## src/rtl/logicnets_pkg.sv

```systemverilog
// Shared state encoding and sizing helpers for the LogicNets LUT layer.
package logicnets_pkg;

    typedef enum logic [1:0] {
        StRun,
        StDrain,
        StWrite
    } state_e;

    function automatic int unsigned table_depth(input int unsigned fan_in);
        return 32'd1 << fan_in;
    endfunction

    // One spare code so an out-of-range neuron index can be expressed on the cfg port.
    function automatic int unsigned neuron_idx_w(input int unsigned n_neurons);
        return $clog2(n_neurons + 1);
    endfunction

endpackage

```

## src/rtl/logicnets_lut_neuron.sv

```systemverilog
// One truth-table neuron: register table cleared at reset, single write port,
// combinational lookup.
module logicnets_lut_neuron
    import logicnets_pkg::*;
#(
    parameter int unsigned FAN_IN   = 6,
    parameter int unsigned OUT_BITS = 1
) (
    input  logic                clk,
    input  logic                rst_n,
    input  logic                we,
    input  logic [FAN_IN-1:0]   addr,
    input  logic [OUT_BITS-1:0] data,
    input  logic [FAN_IN-1:0]   lookup_addr,
    output logic [OUT_BITS-1:0] lookup_data
);

    localparam int unsigned DEPTH = table_depth(FAN_IN);

    logic [OUT_BITS-1:0] tbl_q [DEPTH];

    always_ff @(posedge clk or negedge rst_n) begin
        if (!rst_n) begin
            for (int unsigned i = 0; i < DEPTH; i++) begin
                tbl_q[i] <= '0;
            end
        end else if (we) begin
            tbl_q[addr] <= data;
        end
    end

    assign lookup_data = tbl_q[lookup_addr];

endmodule

```

## src/rtl/logicnets_lut_layer_pipe.sv

```systemverilog
// Two-stage pipelined LogicNets layer with valid/ready streaming and a config port
// that drains the pipe before rewriting table entries.
module logicnets_lut_layer_pipe
    import logicnets_pkg::*;
#(
    parameter int unsigned N_NEURONS = 8,
    parameter int unsigned FAN_IN    = 6,
    parameter int unsigned OUT_BITS  = 1,
    localparam int unsigned IDX_W    = neuron_idx_w(N_NEURONS),
    localparam int unsigned IN_W     = N_NEURONS * FAN_IN,
    localparam int unsigned OUT_W    = N_NEURONS * OUT_BITS
) (
    input  logic                clk,
    input  logic                rst_n,
    input  logic                in_valid,
    output logic                in_ready,
    input  logic [IN_W-1:0]     in_data,
    output logic                out_valid,
    input  logic                out_ready,
    output logic [OUT_W-1:0]    out_data,
    input  logic                cfg_valid,
    output logic                cfg_ready,
    input  logic [IDX_W-1:0]    cfg_neuron,
    input  logic [FAN_IN-1:0]   cfg_addr,
    input  logic [OUT_BITS-1:0] cfg_data
);

    state_e           state_q, state_d;
    logic             s1_valid_q, s2_valid_q;
    logic [IN_W-1:0]  s1_data_q;
    logic [OUT_W-1:0] s2_data_q;
    logic [OUT_W-1:0] lut_out;
    logic             s1_en, s2_en, tbl_we, in_fire;

    assign s2_en     = !s2_valid_q || out_ready;
    assign s1_en     = !s1_valid_q || s2_en;
    assign in_ready  = s1_en && (state_q == StRun);
    assign in_fire   = in_valid && in_ready;
    assign out_valid = s2_valid_q;
    assign out_data  = s2_data_q;

    always_ff @(posedge clk or negedge rst_n) begin
        if (!rst_n) begin
            state_q    <= StRun;
            s1_valid_q <= 1'b0;
            s2_valid_q <= 1'b0;
            s1_data_q  <= '0;
            s2_data_q  <= '0;
        end else begin
            state_q <= state_d;
            if (s1_en) begin
                s1_valid_q <= in_fire;
                if (in_fire) begin
                    s1_data_q <= in_data;
                end
            end
            if (s2_en) begin
                s2_valid_q <= s1_valid_q;
                if (s1_valid_q) begin
                    s2_data_q <= lut_out;
                end
            end
        end
    end

    // WRITE stays resident while cfg_valid is held so bursts retire one entry per cycle.
    always_comb begin
        state_d   = state_q;
        cfg_ready = 1'b0;
        tbl_we    = 1'b0;
        unique case (state_q)
            StRun: begin
                if (cfg_valid) begin
                    state_d = StDrain;
                end
            end
            StDrain: begin
                if (!cfg_valid) begin
                    state_d = StRun;
                end else if (!s1_valid_q && !s2_valid_q) begin
                    state_d = StWrite;
                end
            end
            StWrite: begin
                if (cfg_valid) begin
                    cfg_ready = 1'b1;
                    tbl_we    = 1'b1;
                end else begin
                    state_d = StRun;
                end
            end
            default: state_d = StRun;
        endcase
    end

    for (genvar n = 0; n < N_NEURONS; n++) begin : g_neuron
        logicnets_lut_neuron #(
            .FAN_IN  (FAN_IN),
            .OUT_BITS(OUT_BITS)
        ) u_neuron (
            .clk        (clk),
            .rst_n      (rst_n),
            .we         (tbl_we && (cfg_neuron == IDX_W'(n))),
            .addr       (cfg_addr),
            .data       (cfg_data),
            .lookup_addr(s1_data_q[n*FAN_IN +: FAN_IN]),
            .lookup_data(lut_out[n*OUT_BITS +: OUT_BITS])
        );
    end

endmodule

```

## config.mk

```make
export PLATFORM = ihp-sg13g2
export DESIGN_NAME = logicnets_lut_layer_pipe
export DESIGN_NICKNAME = d
export VERILOG_FILES = /design/src/rtl/logicnets_pkg.sv /design/src/rtl/logicnets_lut_neuron.sv /design/src/rtl/logicnets_lut_layer_pipe.sv
export SDC_FILE = /design/constraint.sdc
export NUM_CORES = 1
export LEC_CHECK = 0
export BUFFER_PORTS_ARGS = -buffer_cell sg13g2_buf_2
export CAP_MARGIN = 0
export CELL_PAD_IN_SITES_DETAIL_PLACEMENT = 2
export CELL_PAD_IN_SITES_GLOBAL_PLACEMENT = 2
export CORE_AREA = 18 18 345 592
export DETAILED_ROUTE_END_ITERATION = 10
export DIE_AREA = 0 0 363 610
export PLACE_DENSITY = 0.54
export SYNTH_ARGS = -nofsm -noshare
export SYNTH_HDL_FRONTEND = slang
export SYNTH_SLANG_ARGS = --single-unit
```

## constraint.sdc

```tcl
create_clock -name clk -period 1.3 [get_ports clk]
set_clock_uncertainty 0.05 [all_clocks]
set_input_delay 0.13 -clock clk [delete_from_list [all_inputs] [get_ports clk]]
set_output_delay 0.13 -clock clk [all_outputs]
set_load 0.02 [all_outputs]
```

==> results of run 1 <==
-- worst max-delay path, cell delays in order (launching register included) --
cell	delay, ps
dfrbpq_1	180
nand3b_1	150
buf_2	120
nor3_2	150
buf_8	130
nor2b_2	150
buf_8	150
buf_16	100
nand2_2	50
mux2_1	140
-- sequential cells by signal, indices dropped and copies added, names as in the netlist --
register and flops:
s1_valid_q 1, out_valid 1, g_neuron.u_neuron.tbl_q 512, out_data 8, s1_data_q 48, state_q 2
-- layer usage --
layer | vias up | routed length [um] | track usage (%) | share of wire [%]
Metal4 | 0 | 3430 | 0.239 | 2.1
Metal5 | - | 0 | 0 | 0
Metal1 | 10200 | - | - | -
Metal2 | 10200 | 92900 | 24.7 | 58
Metal3 | 279 | 63600 | 13.5 | 40
-- synth_stat cells --
| cell type | n |
|---|---|
| a21oi_1 | 9 |
| a21o_1 | 1 |
| nor4_1 | 11 |
| mux2_1 | 584 |
| or2_1 | 8 |
| a221oi_1 | 2 |
| nand2_2 | 200 |
| or3_1 | 1 |
| or4_1 | 1 |
| buf_1 | 92 |
| inv_1 | 22 |
| nand2_1 | 275 |
| dfrbpq_1 | 572 |
| nor3_2 | 1 |
| nor2b_2 | 3 |
| mux4_1 | 131 |
| and3_1 | 1 |
| nand2b_1 | 29 |
| nor2_1 | 162 |
| o21ai_1 | 21 |
| buf_2 | 61 |
| nand3b_1 | 5 |
| nor3_1 | 27 |
| nand4_1 | 11 |
| nor2b_1 | 13 |
| and2_2 | 4 |
| nand3_1 | 21 |
| and4_1 | 1 |
| buf_4 | 18 |
| and2_1 | 12 |
| buf_8 | 72 |
| nor2_2 | 2 |
| buf_16 | 33 |
| a22oi_1 | 6 |
-- worst min-delay path by stage --
stage / from / endpoint / slack [ps]
floorplan: cfg_valid / state_q[1]$_DFFE_PN0P_ / 160
global placement: s1_valid_q$_DFFE_PN0P_ / out_valid$_DFFE_PN0P_ / 250
detailed placement: g_neuron[6].u_neuron.tbl_q[53]$_DFFE_PN0P_ / g_neuron[6].u_neuron.tbl_q[53]$_DFFE_PN0P_ / 260
CTS: in_valid / s1_data_q[15]$_DFFE_PN0P_ / 30
global route: cfg_data / g_neuron[2].u_neuron.tbl_q[19]$_DFFE_PN0P_ / 2
finish: in_valid / s1_data_q[13]$_DFFE_PN0P_ / 130
-- power breakdown --
part | total (mW) | switching [mW] | internal [mW]
sequential | 25.5 | 0.606 | 24.9
clock | 16.6 | 5.75 | 10.8
combinational | 9.72 | 3.59 | 6.13
-- logic make-up (layout without fill, tap and decap cells) --
logic type	Yosys count	count (layout)	synth area share, %
and+or+nand+nor	788	788	12.3
muxes	715	715	28.0
DFF	572	572	50.4
buffers and inverters	298	928	8.63
AOI/OAI and AO/OA	39	39	0.682
-- timing repair --
item                                   4_1_cts  5_1_grt
setup endpoints to repair                  455      523
hold buffers                                51        0
setup buffers                               31       26
endpoints found under the hold margin       53        0
pin swaps                                   21       15
gates resized for setup                    258      272
-- per-stage QoR --
step	TNS (ps)	total power [mW]	instance area [um2]	worst slack, ps
5_1_grt	-91090	53.2	69200	-266
4_1_cts	-23880	51.9	67200	-152
6_report	-64580	51.8	69200	-189
2_1_floorplan	0	31.8	55600	2.92
3_5_place_dp	-74740	35.0	59800	-359
3_3_place_gp	-49720	34.9	59700	-336
-- layout make-up --
class / instances / area, um2 / share of cell area (%)
inverter: 22 / 122 / 0.176
sequential: 572 / 28000 / 40.5
multi-input combinational: 1542 / 23900 / 34.6
timing repair buffer: 808 / 12700 / 18.3
clock buffer: 97 / 4400 / 6.36
clock inverter: 1 / 10.9 / 0.0157
==> results.cfg, run 1 <==
[drt]
vias = 20700
drc = 0
route.antenna.remaining_nets = 0
drt_iter0_markers = 1194
routed_wl_um = 160000
via_per_inst = 6.82
wl_per_cell_um = 52.6
dr.pass1.iters = 4

[cells_and_area]
final_common_cell = mux2_1
most-common-layout-cells = 584 x mux2_1, 566 x dfrbpq_1, 419 x nand2_2
antenna_cells = 0
drive_gt1_share_pct = 36.6
syn2layout_area_growth_pct = 24.4
final_core_util_pct = 37.1
fillers = 11600
layout.nets = 3099
layout.cells.non_filler = 3042

[clock_network]
clock_sinks = 572
cts_buffer_depth = 3
cts_buffers = 89
insertion_delay_ps = 360
clk_pin_slew_ps = 30
cts_root_buf = buf_16
h-tree-depth = 4
cts_tree = built

[worst_setup_path]
reg2reg_slack_ps = -190
crit_required_ps = 1480
startpoint_type = flip-flop
rr_endpoint = g_neuron[3].u_neuron.tbl_q[2]$_DFFE_PN0P_
reg2regPathDepth = 9
rr_startpoint = state_q[0]$_DFFE_PN0P_
critPathKind = reg -> reg
cp-endpoint = g_neuron[3].u_neuron.tbl_q[2]$_DFFE_PN0P_
cp-end-kind = flip-flop
startpoint = state_q[0]$_DFFE_PN0P_
cp_max_fo = 8
cp.arrival_ps = 1670

[grt]
grt_max_degree = 17
antenna_found_initial = 2
grt_use_total_pct = 9.32
grt_pass1_vias = 22800
grt_pass1_wl_um = 220000
gr-total-overflow = 0

[die]
die_w_um = 363
core_um2 = 186000
row_count = 151
pin_count = 75
tapCellCount = 0
die_h_um = 610
start_util_pct = 29.8
die-area_um2 = 221000

[logic_synthesis]
synthTopCellsByArea = dfrbpq_1 50%, mux2_1 19%, mux4_1 9.0%, nand2_2 3.9%, nand2_1 3.6%
synth_fp_nets = 2476
syn_inst = 2412
ys_types = 34
syn_avg_cell_area_um2 = 23.1
synth_largest_area_cell = dfrbpq_1
yosysWarningCount = 1
yosys_register_bits = 572
syn_area_um2 = 55600
yosys.area.top_type_share_pct = 50.4
seq_area_frac_synth_pct = 50.4

[sta]
drv_fanout = 1
finalHoldViolCount = 0
whs_ps = 130
relSlewSlack_pct = 83.6
maxSlewViolCount = 0
period_needed_ps = 1490
fmax_mhz = 671
rsz0062_at_grt = true
timing.final.ws_setup_ps = -189
period_share_pct = 115
setup_violations = 513
tightest_slew_ps = 410

[outcome]
outcome = finished, violations left
violations = fanout limit, setup timing

[run]
max-cap-violations = 0

[placement]
place_congestion = 0.464
port_buffers = 74
place_inst = 2843
hpwl_um = 123000

[power]
leakagePower_nw = 7880
power_density_nw_per_um2 = 749
ir_drop_mv = 45.6

[hold_path]
worstHoldPathType = in -> reg
worstHoldPathCells = 4
(Power assumes the default switching activity.)
==> inputs of run 2 (changes only) <==
Settings changed: ABC_AREA set to 1, CORE_AREA 18 18 345 592 to 18 18 355 609, DIE_AREA 0 0 363 610 to 0 0 373 627, PLACE_DENSITY 0.54 to 0.6.
==> run 2 against run 1 <==
Compared with the run above:
- critical path type unchanged
- the run still ends with fanout limit, setup timing unresolved
- synthesized cell count rose by 60%
- clock power barely moved
- utilization down 0.23 points
- hold slack gained 100 ps
==> results.cfg, run 2 <==
[die]
row_count = 156
die-area_um2 = 234000
die_w_um = 373
start_util_pct = 29.7
pin_count = 75
core_um2 = 198000
die_h_um = 627
tapCellCount = 0

[cells_and_area]
layout.cells.non_filler = 4549
most-common-layout-cells = 912 x nand2_1, 563 x dfrbpq_1, 558 x o21ai_1
syn2layout_area_growth_pct = 24.2
design_area_um2 = 73200
final_core_util_pct = 36.9
largest_register_ffs = 512
drive_gt1_share_pct = 28.5
final_common_cell = nand2_1
layout.nets = 4606
antenna_cells = 0
regMostFlops = g_neuron.u_neuron.tbl_q

[worst_setup_path]
rr_startpoint = state_q[1]$_DFFE_PN0P_
cp_max_fo = 8
reg2reg_slack_ps = -110
rr_endpoint = g_neuron[6].u_neuron.tbl_q[39]$_DFFE_PN0P_
critPathKind = reg -> reg
cp.arrival_ps = 1600
reg2regPathDepth = 11
crit_required_ps = 1500
startpoint_type = flip-flop
cp-end-kind = flip-flop

[logic_synthesis]
synth_fp_nets = 3912
synthTopCellsByArea = dfrbpq_1 48%, nand2_1 12%, nand2_2 8.9%, o21ai_1 8.6%, nand3_1 5.3%
synthSimpleGateAreaFrac_pct = 30.7
synth-compound-area-share_pct = 10.6
yosys_register_bits = 572
synth.area.mux_share_pct = 0.0308
syn_inst = 3848
yosysWarningCount = 1
ys_types = 25
synth_ff_type = dfrbpq_1
yosysMostFrequentCell = nand2_1
yosys.area.top_type_share_pct = 47.5
syn_area_um2 = 59000
seq_area_frac_synth_pct = 47.5
syn_avg_cell_area_um2 = 15.3
synth_xor_area_share_pct = 0
synth_comb_area_leader = simple AND/OR/NAND/NOR gates
netlist_top_cells_count = 964 x nand2_1, 572 x dfrbpq_1, 558 x o21ai_1
synth_largest_area_cell = dfrbpq_1

[sta]
timing.final.ws_setup_ps = -106
maxSlewViolCount = 0
relSlewSlack_pct = 86.5
setup_violations = 361
period_share_pct = 108
whs_ps = 234
rsz0062_at_grt = true
drv_fanout = 1
fmax_mhz = 711
period_needed_ps = 1410
tightest_slew_ps = 338
fin_setup_tns_ps = -14970
finalHoldViolCount = 0

[power]
ir_drop_mv = 44.9
p_int_mw = 41.0
power_density_nw_per_um2 = 743
pwr-share-seq_pct = 46.8
fin_total_pwr_mw = 54.4
leakagePower_nw = 8290
switching_share_pct = 24.5
power_frac_clock_pct = 30.8
switching_power_mw = 13.3
p_comb_share_pct = 22.4

[clock_network]
cts_buffer_depth = 3
clk_pin_slew_ps = 30
clock_sinks = 572
cts_tree = built
h-tree-depth = 4
cts_buffers = 89
insertion_delay_ps = 370
cts_root_buf = buf_16

[placement]
hpwl_um = 143000
port_buffers = 74
place_congestion = 0.479
place_ws_ps = -287
place_inst = 4331
dpl_cell_area_um2 = 64100

[hold_path]
worstHoldPathType = reg -> reg
hold_start = g_neuron[6].u_neuron.tbl_q[42]$_DFFE_PN0P_
worstHoldPathCells = 2
min_to = g_neuron[6].u_neuron.tbl_q[42]$_DFFE_PN0P_

[drt]
routed_wl_um = 186000
route.antenna.remaining_nets = 0
vias = 28200
drc = 0
via_per_inst = 6.20
dr.pass1.iters = 5
drt_iter0_markers = 1496
wl_per_cell_um = 40.9

[grt]
gr-total-overflow = 0
antenna_found_initial = 0
grt_pass1_wl_um = 261000
grt_max_degree = 17
grt_use_total_pct = 10.2
grt_pass1_vias = 29800

[run]
max-cap-violations = 0

[outcome]
outcome = finished, violations left
violations = fanout limit, setup timing
run 2: power by group through the flow:
stage / Sequential [mW] / Combinational (mW) / Clock [mW]
3_3_place_gp: 25.6 / 11.2 / 0
3_5_place_dp: 25.6 / 11.3 / 0
6_report: 25.5 / 12.2 / 16.8
4_1_cts: 25.4 / 11.8 / 16.9
2_1_floorplan: 25.3 / 6.55 / 0
5_1_grt: 25.5 / 13.3 / 17.6
run 2: logic make-up (layout without fill, tap and decap cells):
kind of cell,Yosys count,after routing
compound gates,687,687
buf+inv,478,1179
flops,572,572
mux,1,1
simple gates,2110,2110
run 2: layout make-up:
cell class | instances | area (um2)
multi-input cells | 2798 | 24600
clock inverters | 1 | 10.9
inverters | 169 | 1040
repair buffers | 912 | 15200
clock buffers | 97 | 4400
fillers | 13300 | 125000
flip-flops and latches | 572 | 28000
run 2: what timing repair did:
action                                  CTS  global route
setup buffers                            36            42
hold buffers                             51             1
hold endpoints to repair                 52             1
pin swaps                                23            54
gates resized for setup                 198           130
gates cloned                              0             0
endpoints found under the setup margin  444           528
run 2: worst max-delay path, cell delays in order (launching register included):
cell	delay, ps
dfrbpq_2	190
inv_4	30
nor3_2	130
inv_4	70
nor3_2	100
buf_2	110
and2_2	190
buf_8	130
buf_16	80
buf_1	70
nand2_2	50
o21ai_1	80
run 2: worst max-delay path by stage:
stage                                   startpoint                                         end  slack (ps)
after floorplan             state_q[1]$_DFFE_PN0P_  g_neuron[4].u_neuron.tbl_q[60]$_DFFE_PN0P_         100
after global placement                 cfg_addr[3]  g_neuron[4].u_neuron.tbl_q[59]$_DFFE_PN0P_        -160
after detailed placement  s1_data_q[8]$_DFFE_PN0P_                     out_data[1]$_DFFE_PN0P_        -290
after CTS                   state_q[1]$_DFFE_PN0P_  g_neuron[2].u_neuron.tbl_q[61]$_DFFE_PN0P_        -130
after global routing        state_q[1]$_DFFE_PN0P_  g_neuron[2].u_neuron.tbl_q[42]$_DFFE_PN0P_        -260
final                       state_q[1]$_DFFE_PN0P_  g_neuron[6].u_neuron.tbl_q[39]$_DFFE_PN0P_        -110
run 2: layer usage:
layer   share of wire, %  wire length (um)  up-vias  track usage (%)
Metal2                56            104000    13500             25.7
Metal5                 0                 0        -                0
Metal1                 -                 -    14300                -
Metal3                41             76100      414             15.2
Metal4               3.5              6520        0            0.960
==> inputs of run 3 (changes only) <==
Settings changed: CELL_PAD_IN_SITES_DETAIL_PLACEMENT 2 to 1.
==> run 3 against run 2 <==
Compared with the run above:
- the flow still finishes with violations (fanout limit, setup timing)
- die area is the same
- wire length down 3.0%
- first-iteration DRC count up 11%
- setup slack improved by 16 ps
- global-route usage shrank 0.32 points
- combinational power hardly changed
- critical path type unchanged
- largest power group unchanged
==> results.cfg, run 3 (synthesized netlist as in run 2, its figures left out) <==
[drt]
routed-wl-metal4_um = 6480
vias = 28400
drt_iter0_markers = 1657
wl_metal3_um = 74900
wl_metal2_um = 99200
wl_per_cell_um = 39.8
dr.pass1.iters = 5
route.antenna.remaining_nets = 0
via_per_inst = 6.25
routed_wl_um = 181000
drc = 0

[cells_and_area]
drive_gt1_share_pct = 28.9
antenna_cells = 0
regArea_um2 = 28000
syn2layout_area_growth_pct = 24.5
multiInputGateArea_um2 = 24600
largest_register_ffs = 512
most-common-layout-cells = 899 x nand2_1, 558 x o21ai_1, 557 x dfrbpq_1
regMostFlops = g_neuron.u_neuron.tbl_q
design_area_um2 = 73400
final_common_cell = nand2_1
layout.nets = 4593
fillers = 13800

[clock_network]
cts_tree = built
clock_sinks = 572
cts_buffer_depth = 3
insertion_delay_ps = 360
h-tree-depth = 4
clk_pin_slew_ps = 20
cts_root_buf = buf_16
cts_buffers = 89

[placement]
place_congestion = 0.479
dpl_cell_area_um2 = 64100
place_ws_ps = -287
port_buffers = 74
hpwl_um = 138000

[worst_setup_path]
crit_slowest_cell = dfrbpq_2
worst-path-stages = 10
rr_endpoint = g_neuron[5].u_neuron.tbl_q[61]$_DFFE_PN0P_
cp_max_fo = 8
cp-end-kind = flip-flop
crit_required_ps = 1470
worstPathCellList = inv_4 > nor3_2 > inv_4 > nor3_2 > buf_1 > and2_2 > buf_8 > buf_8 > nand2_1 > o21ai_1
rr_startpoint = state_q[1]$_DFFE_PN0P_
critPathKind = reg -> reg
reg2reg_slack_ps = -90
crit_family = simple AND/OR/NAND/NOR gates
startpoint_type = flip-flop
cp.arrival_ps = 1560
timing.critical_path.buf_inv = 5
cpPeakStageDelay_ps = 190
reg2regPathDepth = 10

[grt]
grt_pass1_vias = 29100
grt_use_total_pct = 9.90
grt_max_degree = 17
grt_pass1_wl_um = 252000
gr-total-overflow = 0
antenna_found_initial = 0

[sta]
relSlewSlack_pct = 87.3
setup_violations = 288
maxSlewViolCount = 0
period_needed_ps = 1390
timing.final.ws_setup_ps = -89.6
period_share_pct = 107
drv_fanout = 1
tightest_slew_ps = 317
rsz0062_at_grt = true
fin_setup_tns_ps = -8060
fmax_mhz = 720
finalHoldViolCount = 0

[die]
start_util_pct = 29.7
die_h_um = 627
core_um2 = 198000
die-area_um2 = 234000
pin_count = 75
row_count = 156
tapCellCount = 0
die_w_um = 373

[hold_path]
worstHoldPathType = in -> reg
min_to = s1_valid_q$_DFFE_PN0P_
worstHoldPathCells = 5
hold_start = in_valid

[power]
ir_drop_mv = 49.2
power_density_nw_per_um2 = 744
leakagePower_nw = 8030

[outcome]
outcome = finished, violations left
violations = fanout limit, setup timing

[run]
max-cap-violations = 0
## run 3: per-stage QoR
step | power, mW | util (%) | hold WS (ps) | instances
global placement | 36.8 | 32.3 | 225 | 4327
CTS | 54.0 | 35.7 | 23.5 | 4505
global route | 56.6 | 37.0 | 12.0 | 4536
floorplan | 31.9 | - | 162 | 3848
detailed placement | 36.9 | 32.3 | 229 | 4331
finish | 54.6 | 37.0 | 108 | 4536
## run 3: how the worst max path moves through the flow
stage	slack (ps)	startpoint	to
2_1_floorplan	100	state_q[1]$_DFFE_PN0P_	g_neuron[4].u_neuron.tbl_q[60]$_DFFE_PN0P_
3_3_place_gp	-160	cfg_addr[3]	g_neuron[4].u_neuron.tbl_q[59]$_DFFE_PN0P_
3_5_place_dp	-290	s1_data_q[8]$_DFFE_PN0P_	out_data[1]$_DFFE_PN0P_
4_1_cts	-80	state_q[0]$_DFFE_PN0P_	g_neuron[4].u_neuron.tbl_q[48]$_DFFE_PN0P_
5_1_grt	-150	state_q[0]$_DFFE_PN0P_	g_neuron[5].u_neuron.tbl_q[36]$_DFFE_PN0P_
6_report	-90	state_q[1]$_DFFE_PN0P_	g_neuron[5].u_neuron.tbl_q[61]$_DFFE_PN0P_
## run 3: cell type report
class | instances | share of cell area [%]
inverters | 169 | 1.47
repair buffers | 899 | 20.7
flip-flops and latches | 572 | 38.2
multi-input cells | 2798 | 33.6
clock inverters | 1 | 0.0148
clock buffers | 97 | 6.00
## run 3: worst min-delay path: stages
cell and delay, ps:
buf_2 60, nand2_2 50, buf_8 90, buf_4 100, nand2_1 40
## run 3: where the power goes
part / internal, mW / switching, mW / total [mW]
clock network: 10.8 / 5.87 / 16.7
registers: 24.9 / 0.598 / 25.5
logic: 5.54 / 6.84 / 12.4
total: 41.3 / 13.3 / 54.6
## run 3: per-layer routing
layer | GRT usage, % | vias up | part of all wire, %
Metal5 | 0 | - | 0.023
Metal4 | 0.680 | 2 | 3.6
Metal3 | 15.0 | 503 | 41
Metal2 | 24.8 | 13600 | 55
Metal1 | - | 14300 | -
## run 3: what timing repair did
action                     4_1_cts  5_1_grt
pin swaps                       27       98
gates resized for setup        121      246
setup endpoints to repair      337      484
hold buffers                    52        0
hold endpoints to repair        52        0
setup buffers                   27       34
